`config.mk`:
```
export PLATFORM = asap7
export DESIGN_NAME = note_scroller
export DESIGN_NICKNAME = d
export VERILOG_FILES = /design/src/rtl/note_scroller.sv
export SDC_FILE = /design/constraint.sdc
export NUM_CORES = 2
export LEC_CHECK = 0
export ABC_AREA = 0
export BUFFER_PORTS_ARGS = -buffer_cell BUFx4_ASAP7_75t_R
export CORE_AREA = 1.5 1.5 46.2 46.4
export CORNER = TC
export CTS_CLUSTER_DIAMETER = 5
export CTS_CLUSTER_SIZE = 20
export DETAILED_ROUTE_END_ITERATION = 12
export DIE_AREA = 0 0 47.7 47.9
export HOLD_SLACK_MARGIN = 3.0
export PLACE_DENSITY = 0.72
export SETUP_SLACK_MARGIN = 5.0
export SYNTH_ARGS = -nofsm -noshare
export SYNTH_HDL_FRONTEND = slang
export SYNTH_SLANG_ARGS = --single-unit
```
`constraint.sdc`:
```
# times in ps, capacitances in fF
create_clock -name clk -period 691 [get_ports clk]
set_input_delay 0 -clock clk [delete_from_list [all_inputs] [get_ports clk]]
set_output_delay 0 -clock clk [all_outputs]
set_load 2 [all_outputs]
```
`src/rtl/note_scroller.sv`:
```
// Seven-lane falling-note scroller: pending spawns enter at the top (bit 191), maps shift
// toward the hit line (bit 0) every SCROLL_DIV clocks, and hits/misses are scored at the bottom.
// Optional build macro: NOTE_SCROLLER_PAUSE_EN adds a `pause` input that freezes scrolling.
module note_scroller #(
  parameter int SCROLL_DIV = 100000,
  parameter int HIT_WIN    = 8
) (
  input  logic         clk,
  input  logic         rst,
`ifdef NOTE_SCROLLER_PAUSE_EN
  input  logic         pause,
`endif
  input  logic         note_valid,
  input  logic [2:0]   note_lane,
  output logic         note_ready,
  input  logic [6:0]   hit,
  output logic [191:0] notesMap0,
  output logic [191:0] notesMap1,
  output logic [191:0] notesMap2,
  output logic [191:0] notesMap3,
  output logic [191:0] notesMap4,
  output logic [191:0] notesMap5,
  output logic [191:0] notesMap6,
  output logic [6:0]   hit_pulse,
  output logic [6:0]   miss_pulse,
  output logic [15:0]  score,
  output logic [15:0]  miss_cnt
);

  localparam int NUM_LANES = 7;
  localparam int MAP_W     = 192;
  localparam int DIV_W     = (SCROLL_DIV > 2) ? $clog2(SCROLL_DIV) : 1;

  // Spawn handshake: a request transfers in any cycle where note_valid && note_ready
  // are both high at the rising edge; note_ready is combinational from the pending
  // flag of the requested lane and never depends on note_valid.

  logic [DIV_W-1:0]                    div_q, div_d;
  logic [NUM_LANES-1:0]                pend_q, pend_d;
  logic [NUM_LANES-1:0][MAP_W-1:0]     map_q, map_d;
  logic [NUM_LANES-1:0]                hit_pulse_q, hit_pulse_d;
  logic [NUM_LANES-1:0]                miss_pulse_q, miss_pulse_d;
  logic [15:0]                         score_q, score_d;
  logic [15:0]                         miss_cnt_q, miss_cnt_d;

  logic                                tick;
  logic                                freeze;
  logic                                spawn;
  logic [NUM_LANES:0]                  pend_ext;
  logic [NUM_LANES-1:0]                hit_ok;
  logic [NUM_LANES-1:0]                miss;
  logic [NUM_LANES-1:0][MAP_W-1:0]     map_hit;
  logic [3:0]                          hit_cnt;
  logic [3:0]                          miss_cnt_inc;

`ifdef NOTE_SCROLLER_PAUSE_EN
  assign freeze = pause;
`else
  assign freeze = 1'b0;
`endif

  function automatic logic [15:0] sat_add(input logic [15:0] a, input logic [3:0] b);
    logic [16:0] sum;
    sum = {1'b0, a} + {13'b0, b};
    return sum[16] ? 16'hFFFF : sum[15:0];
  endfunction

  // Lane 7 does not exist; the extra always-set flag makes it permanently not ready.
  assign pend_ext   = {1'b1, pend_q};
  assign note_ready = ~pend_ext[note_lane];
  assign spawn      = note_valid & note_ready;

  // Per-lane hit evaluation on the pre-shift map: clear the lowest set bit in the window.
  for (genvar g = 0; g < NUM_LANES; g++) begin : g_lane
    logic [HIT_WIN-1:0] win;
    logic [HIT_WIN-1:0] low;
    assign win        = map_q[g][HIT_WIN-1:0];
    assign low        = win & (~win + 1'b1);
    assign hit_ok[g]  = hit[g] & (|win);
    assign map_hit[g] = hit_ok[g] ? (map_q[g] & ~MAP_W'(low)) : map_q[g];
  end

  always_comb begin
    tick         = 1'b0;
    div_d        = div_q;
    pend_d       = pend_q;
    map_d        = map_hit;
    miss         = '0;
    hit_cnt      = '0;
    miss_cnt_inc = '0;

    if (!freeze) begin
      if (div_q == DIV_W'(SCROLL_DIV - 1)) begin
        tick  = 1'b1;
        div_d = '0;
      end else begin
        div_d = div_q + 1'b1;
      end
    end

    if (tick) begin
      for (int l = 0; l < NUM_LANES; l++) begin
        miss[l]  = map_hit[l][0];
        map_d[l] = {pend_q[l], map_hit[l][MAP_W-1:1]};
      end
      pend_d = '0;
    end

    // A spawn landing on a tick edge stays pending for the following tick.
    if (spawn) begin
      pend_d[note_lane] = 1'b1;
    end

    for (int l = 0; l < NUM_LANES; l++) begin
      hit_cnt      = hit_cnt + {3'b0, hit_ok[l]};
      miss_cnt_inc = miss_cnt_inc + {3'b0, miss[l]};
    end

    hit_pulse_d  = hit_ok;
    miss_pulse_d = miss;
    score_d      = sat_add(score_q, hit_cnt);
    miss_cnt_d   = sat_add(miss_cnt_q, miss_cnt_inc);
  end

  always_ff @(posedge clk) begin
    if (rst) begin
      div_q        <= '0;
      pend_q       <= '0;
      map_q        <= '0;
      hit_pulse_q  <= '0;
      miss_pulse_q <= '0;
      score_q      <= '0;
      miss_cnt_q   <= '0;
    end else begin
      div_q        <= div_d;
      pend_q       <= pend_d;
      map_q        <= map_d;
      hit_pulse_q  <= hit_pulse_d;
      miss_pulse_q <= miss_pulse_d;
      score_q      <= score_d;
      miss_cnt_q   <= miss_cnt_d;
    end
  end

  assign notesMap0  = map_q[0];
  assign notesMap1  = map_q[1];
  assign notesMap2  = map_q[2];
  assign notesMap3  = map_q[3];
  assign notesMap4  = map_q[4];
  assign notesMap5  = map_q[5];
  assign notesMap6  = map_q[6];
  assign hit_pulse  = hit_pulse_q;
  assign miss_pulse = miss_pulse_q;
  assign score      = score_q;
  assign miss_cnt   = miss_cnt_q;

endmodule

```
### After elaboration in Yosys (flattened, before gate mapping)

Cells that the tools add are included.

* bits in latches: 0
* register bits after elaboration: 1414
* memories kept: 0
* word-level logic and storage cells: 103
* memory bits (writable): 0
* bits in read-only memories: 0

* bitwise operators: 38
* mux-type cells: 18
* shift operators: 0
* multiply operators: 0
* divide/modulo/power cells: 0
* add/subtract/negate cells: 22
* reduce and logical (&&, ||, !) cells: 9
* magnitude comparators: 2
* equality and inequality tests: 1

Operator list (count)
* $and 192x192->192: 7
* $mux 1344: 1
* $mux 192: 7
* $not 8->192: 7
* $add 8x1->8 const B: 7
* $and 8x8->8: 7
* $not 8->8: 7
* $reduce_or 8->1: 7
* $add 16x4->17: 2
* $mux 16: 2
* $add 4x1->4: 6
* $mux 7: 3
* $add 17x1->17 const B: 1
* $eq 17x17->1 const B: 1
* $add 3x1->4: 2
* $and 1x1->1: 8
* $or 7x7->7: 1
* $add 2x1->3: 2
* $add 1x1->2: 2
* $lt 3x4->1 const B: 1
* $bmux 1 s3: 1
* $demux 1 s3: 1
* $ge 3x1->1 const B: 1
* $mux 1: 3
* 3 further kinds: 3

### Logic depth before layout (Yosys ltp)

* depth in word-level cells: 15
* depth in mapped cells: 20
* mapped depth without buffers: 19

### Least setup slack after synthesis

Ideal clock, no wire load.

* path type: reg-to-reg
* start: register map_q (netlist bit notesMap0[0])
* end: register score_q[1] (netlist: score[1])
* library setup time: 21.6 ps
* stages on the path, launching flop included: 20
* buffers on the path: 2
* arrival time: 705.4 ps
* slack: -36.0 ps
* cells stage by stage: DFFHQNx1 -> BUFx2 -> AND4x1 -> AND5x1 -> INVx1 -> AND2x2 -> FAx1 -> INVx1 -> FAx1 -> INVx1 -> FAx1 -> OR3x1 -> FAx1 -> INVx1 -> OA211x2 -> OR3x1 -> OR4x1 -> OR3x1 -> BUFx2 -> AOI21x1

* word-level cells in the longest chain between the ends: 10

Ends and longest elaborated chain
* start: declaration: line 40 `logic [NUM_LANES-1:0][MAP_W-1:0] map_q, map_d;`
* start signal: assignment: line 137 `map_q <= map_d;`
* $reduce_or 8->1: line 79 `assign hit_ok[g] = hit[g] & (|win);`
* $and 1x1->1: line 79
* net hit_ok[0]: line 50 `logic [NUM_LANES-1:0] hit_ok;`
* $add 1x1->2: line 115 `hit_cnt = hit_cnt + {3'b0, hit_ok[l]};`
* $add 2x1->3: line 115
* $add 3x1->4: line 115
* $add 4x1->4 (3 in series): line 115
* $add 16x4->17: line 64 `sum = {1'b0, a} + {13'b0, b};`
* $mux 16: line 65 `return sum[16] ? 16'hFFFF : sum[15:0];`
* end signal: assignment: line 140 `score_q <= score_d;`
* end: declaration: line 43 `logic [15:0] score_q, score_d;`

The timed path passes the listed nets, and every way through them passes these cells.
A chain may end at the register's enable or synchronous reset.

### Worst setup path in the final report

* start: register map_q (netlist bit notesMap2[0])
* end: register score_q[14] (netlist: score[14])

* word-level cells in the longest chain between the ends: 9

Ends and longest elaborated chain (line)
* $reduce_or 8->1: 79
* $and 1x1->1: 79
* net hit_ok[2]: 50
* $add 2x1->3: 115
* $add 3x1->4: 115
* $add 4x1->4 (3 in series): 115
* $add 16x4->17: 64
* $mux 16: 65

The timed path passes the listed nets, and every way through them passes these cells.

==> results by group <==
Status
  • Status: finished with violations
  • Failing checks: slew limit, setup timing

Clock network
  • Clk Latency, worst-skew pair: 123 ps
  • Root buf cell: BUFx16f
  • CTS Buf Count: 178
  • Clock Tree Buf Depth: 3
  • Clk sink count: 1414
  • Reg clk slew, reported paths: 12 ps
  • Number of H-tree levels: 4
  • CTS tree: done

STA
  • Final Hold Fails: 0
  • Crit path time final: 695.4 ps
  • Tcrit/Tclk final: 100.6%
  • Fmax: 1438 MHz
  • Final setup violation count: 2
  • RSZ-0062 raised after global routing: true
  • Fin. max-slew vios: 94
  • Clock Skews: 20.56 ps
  • Setup TNS: -7.940 ps
  • Slew headroom: -26.39%
  • Setup ws final: -4.381 ps
  • Least-Margin Pin Slew: 404.5 ps

Placement
  • Port bufs: 1403
  • Placed Area: 956.7 µm²
  • Detailed Place HPWL: 16.74 mm
  • Placer Congestion: 0.6195

Floorplanning
  • Die width: 47.70 µm
  • Io pins: 1404
  • Die H: 47.90 µm
  • Die area: 2285 µm²
  • Core area: 1990 µm²
  • FP Rows: 165
  • Initial Util: 41.59%

Critical path
  • CP Capture Type: flop
  • Crit path launch type: flop
  • Critical path type: reg2reg
  • CP Max Fanout: 3
  • Critical Path End: score[14]
  • Max incr delay on CP: 65 ps
  • Worst R2R Path Depth: 20
  • Worst path slowest cell: FAx1
  • FF-to-FF setup slack: -4 ps
  • RR Startpoint: notesMap2[0]
  • CP dominant cell by count: FAx1
  • CP cell instances: AND4x1, AND4x1, INVx2, AND2x4, FAx1, INVx1, FAx1, INVx1, FAx1, OR3x1, FAx1, INVx1, OA211x2, OR3x1, OR4x1, BUFx3, OR2x2, INVx2, AO21x1, AND3x1
  • Worst Setup SP: notesMap2[0]
  • Worst r2r dst: score[14]
  • Arrival @ worst endpoint: 792 ps
  • Critical Path RT: 787 ps

Power
  • P_leak: 1.300 µW
  • Seq pwr share: 35.6%
  • Combinational share of power: 0.8%
  • Clock network power share: 63.7%
  • Cell area power density: 6408 nW/µm²
  • Sw frac: 18.87%
  • Sw Pwr: 1299 µW
  • Worst ir drop on vdd: 3.562 mV
  • Internal: 5582 µW

Synth
  • Sequential fraction of the synthesis area: 49.83%
  • Synth async-reset ratio: 0%
  • Synth area leader: DFFHQNx1
  • Syn Inst Count: 6413
  • Syn. warnings: 1
  • Distinct cells, synth: 37
  • Count leader, synth: INVx1
  • Register bit total from synthesis: 1414
  • Post-synthesis net count: 6430
  • Mapped Area: 827.4 µm²
  • Ys flop type: DFFHQNx1
  • Top cells by count, synth: INVx1 (1436), DFFHQNx1 (1414), NAND2x1 (1321)
  • Syn Area/Cell: 0.1290 µm²
  • Area share of the largest cell type after synthesis: 49.83%
  • Top cells by area, synth: DFFHQNx1 (50%), OA211x2 (18%), NAND2x1 (14%)

GRT
  • Total grt overflow: 0
  • First-pass GRT wire length: 32.93 mm
  • Vias in the first global route: 54390
  • Total Routing Usage GR: 11.50%
  • Largest net degree at the start of global routing: 211

Routing
  • Antenna viol nets, final: 0
  • Iter 0 DRT Violations: 2273
  • Via density: 7.371
  • Wire length per cell: 2.774 µm
  • M3 wire len: 10.17 mm
  • Final WL: 22.94 mm
  • 1st-pass router iterations: 6
  • M2 WL: 7.543 mm
  • Routed via count: 60950
  • # DRC: 0
  • M4 WL: 3.796 mm

Min path
  • Hold/Removal Path Class: in2reg
  • Hold Crit Depth: 8

Final layout
  • NumNets Final: 7723
  • Area grow syn2layout: 29.79%
  • Cell area after layout: 1074 µm²
  • ANT cells: 0
  • Ratio of cells with drive above 1 in the final layout: 42.66%

Job
  • MaxCap Viol Count: 0
[sequential cells by signal, indices dropped and copies added (netlist names)]
signal / count
notesMap1: 192
notesMap4: 192
notesMap3: 192
div_q: 17
notesMap5: 192
hit_pulse: 7
miss_pulse: 7
pend_q: 7
miss_cnt: 16
notesMap0: 192
notesMap6: 192
score: 16
notesMap2: 192
[through the flow]
stage	cells	worst slack, ps	util [%]	power [µW]	hold slack, ps
floorplan	6413	-17.28	-	2555	1.852
global placement	7831	-2.738	48.09	2557	34.24
detailed placement	7831	-6.004	48.09	2557	34.14
CTS	8258	-2.626	53.86	6907	4.388
global route	8268	-28.11	53.98	6997	19.07
finish	8268	-4.381	53.98	6882	23.75
[final cells by class]
cell class / instances / area (µm²)
multi-input cells: 3094 / 318.2
inverters: 1436 / 62.90
repair buffers: 1582 / 160.9
well taps: 413 / 12.04
clock inverters: 75 / 13.46
clock buffers: 254 / 94.17
flip-flops and latches: 1414 / 412.3
fillers: 9017 / 915.6
[power groups by stage]
stage / logic (µW) / clock network, µW / registers, µW
5_1_grt: 55.6 / 4500 / 2440
3_5_place_dp: 45.1 / 0 / 2510
2_1_floorplan: 43.2 / 0 / 2510
4_1_cts: 52.0 / 4410 / 2450
3_3_place_gp: 44.9 / 0 / 2510
6_report: 53.0 / 4380 / 2450
[repair_timing]
action	in CTS	in global routing
cloned	0	1
hold buffers	94	0
endpoints found under the hold margin	122	0
resized for setup	1	2
setup buffers	4	5
endpoints found under the setup margin	16	16
pin swaps	6	3
[worst min-delay path by stage]
stage,from,end,slack (ps)
4_1_cts,hit[5],miss_pulse[5],4
2_1_floorplan,hit[3],hit_pulse[3],2
3_5_place_dp,hit[3],hit_pulse[3],34
5_1_grt,hit[5],miss_pulse[5],19
6_report,rst,miss_cnt[15],24
3_3_place_gp,hit[3],hit_pulse[3],34
[worst max-delay path: cells and delay by family, from the launching register on]
kind	cells	cell delay [ps]
compound gates	2	54
flops	1	54
fa+ha+maj	4	197
simple gates	8	267
buf+inv	6	96
[layout by cell type, fill, tap and decap left out, types with 5 or more instances in the layout]
cell type,synthesis,final
NAND2x1,1321,1320
CKINVDCx5p33,0,7
INVx5,0,17
BUFx10,0,35
INVx1,1436,1432
INVx3,0,20
OR5x1,5,5
NOR2x1,30,30
DFFHQNx1,1414,1414
OR4x1,16,16
AO21x1,25,25
BUFx4f,0,27
OA21x2,29,29
OA211x2,1300,1300
XNOR2x2,23,23
OR3x1,78,77
OR2x2,17,17
BUFx3,1,58
INVx6,0,11
BUFx24,0,199
AOI21x1,26,26
AND5x1,5,5
AO32x1,21,21
AND2x2,35,33
AOI211x1,6,6
AND4x1,27,27
BUFx4,0,1403
INVx8,0,5
OAI22x1,11,11
BUFx2,466,101
OAI21x1,25,25
OA22x2,9,9
XOR2x2,8,8
BUFx6f,2,12
AND3x1,51,51
[cell families after synthesis]
group / after synthesis / share of synthesized area (%)
XOR/XNOR: 34 / 0.6643
AO/OA/AOI/OAI: 1462 / 20.64
adder cells (fa/ha/maj): 7 / 0.1463
buffers and inverters: 1905 / 11.74
AND/OR/NAND/NOR: 1591 / 16.97
flip-flops: 1414 / 49.83
[metal layers]
layer | part of all wire, % | GRT usage (%)
M6 | 0 | 0
M2 | 33 | 23.17
M3 | 44 | 21.29
M4 | 17 | 8.204
M5 | 6.2 | 4.286
M7 | 0 | 0
No activity file was read; power rests on OpenSTA's default activity.
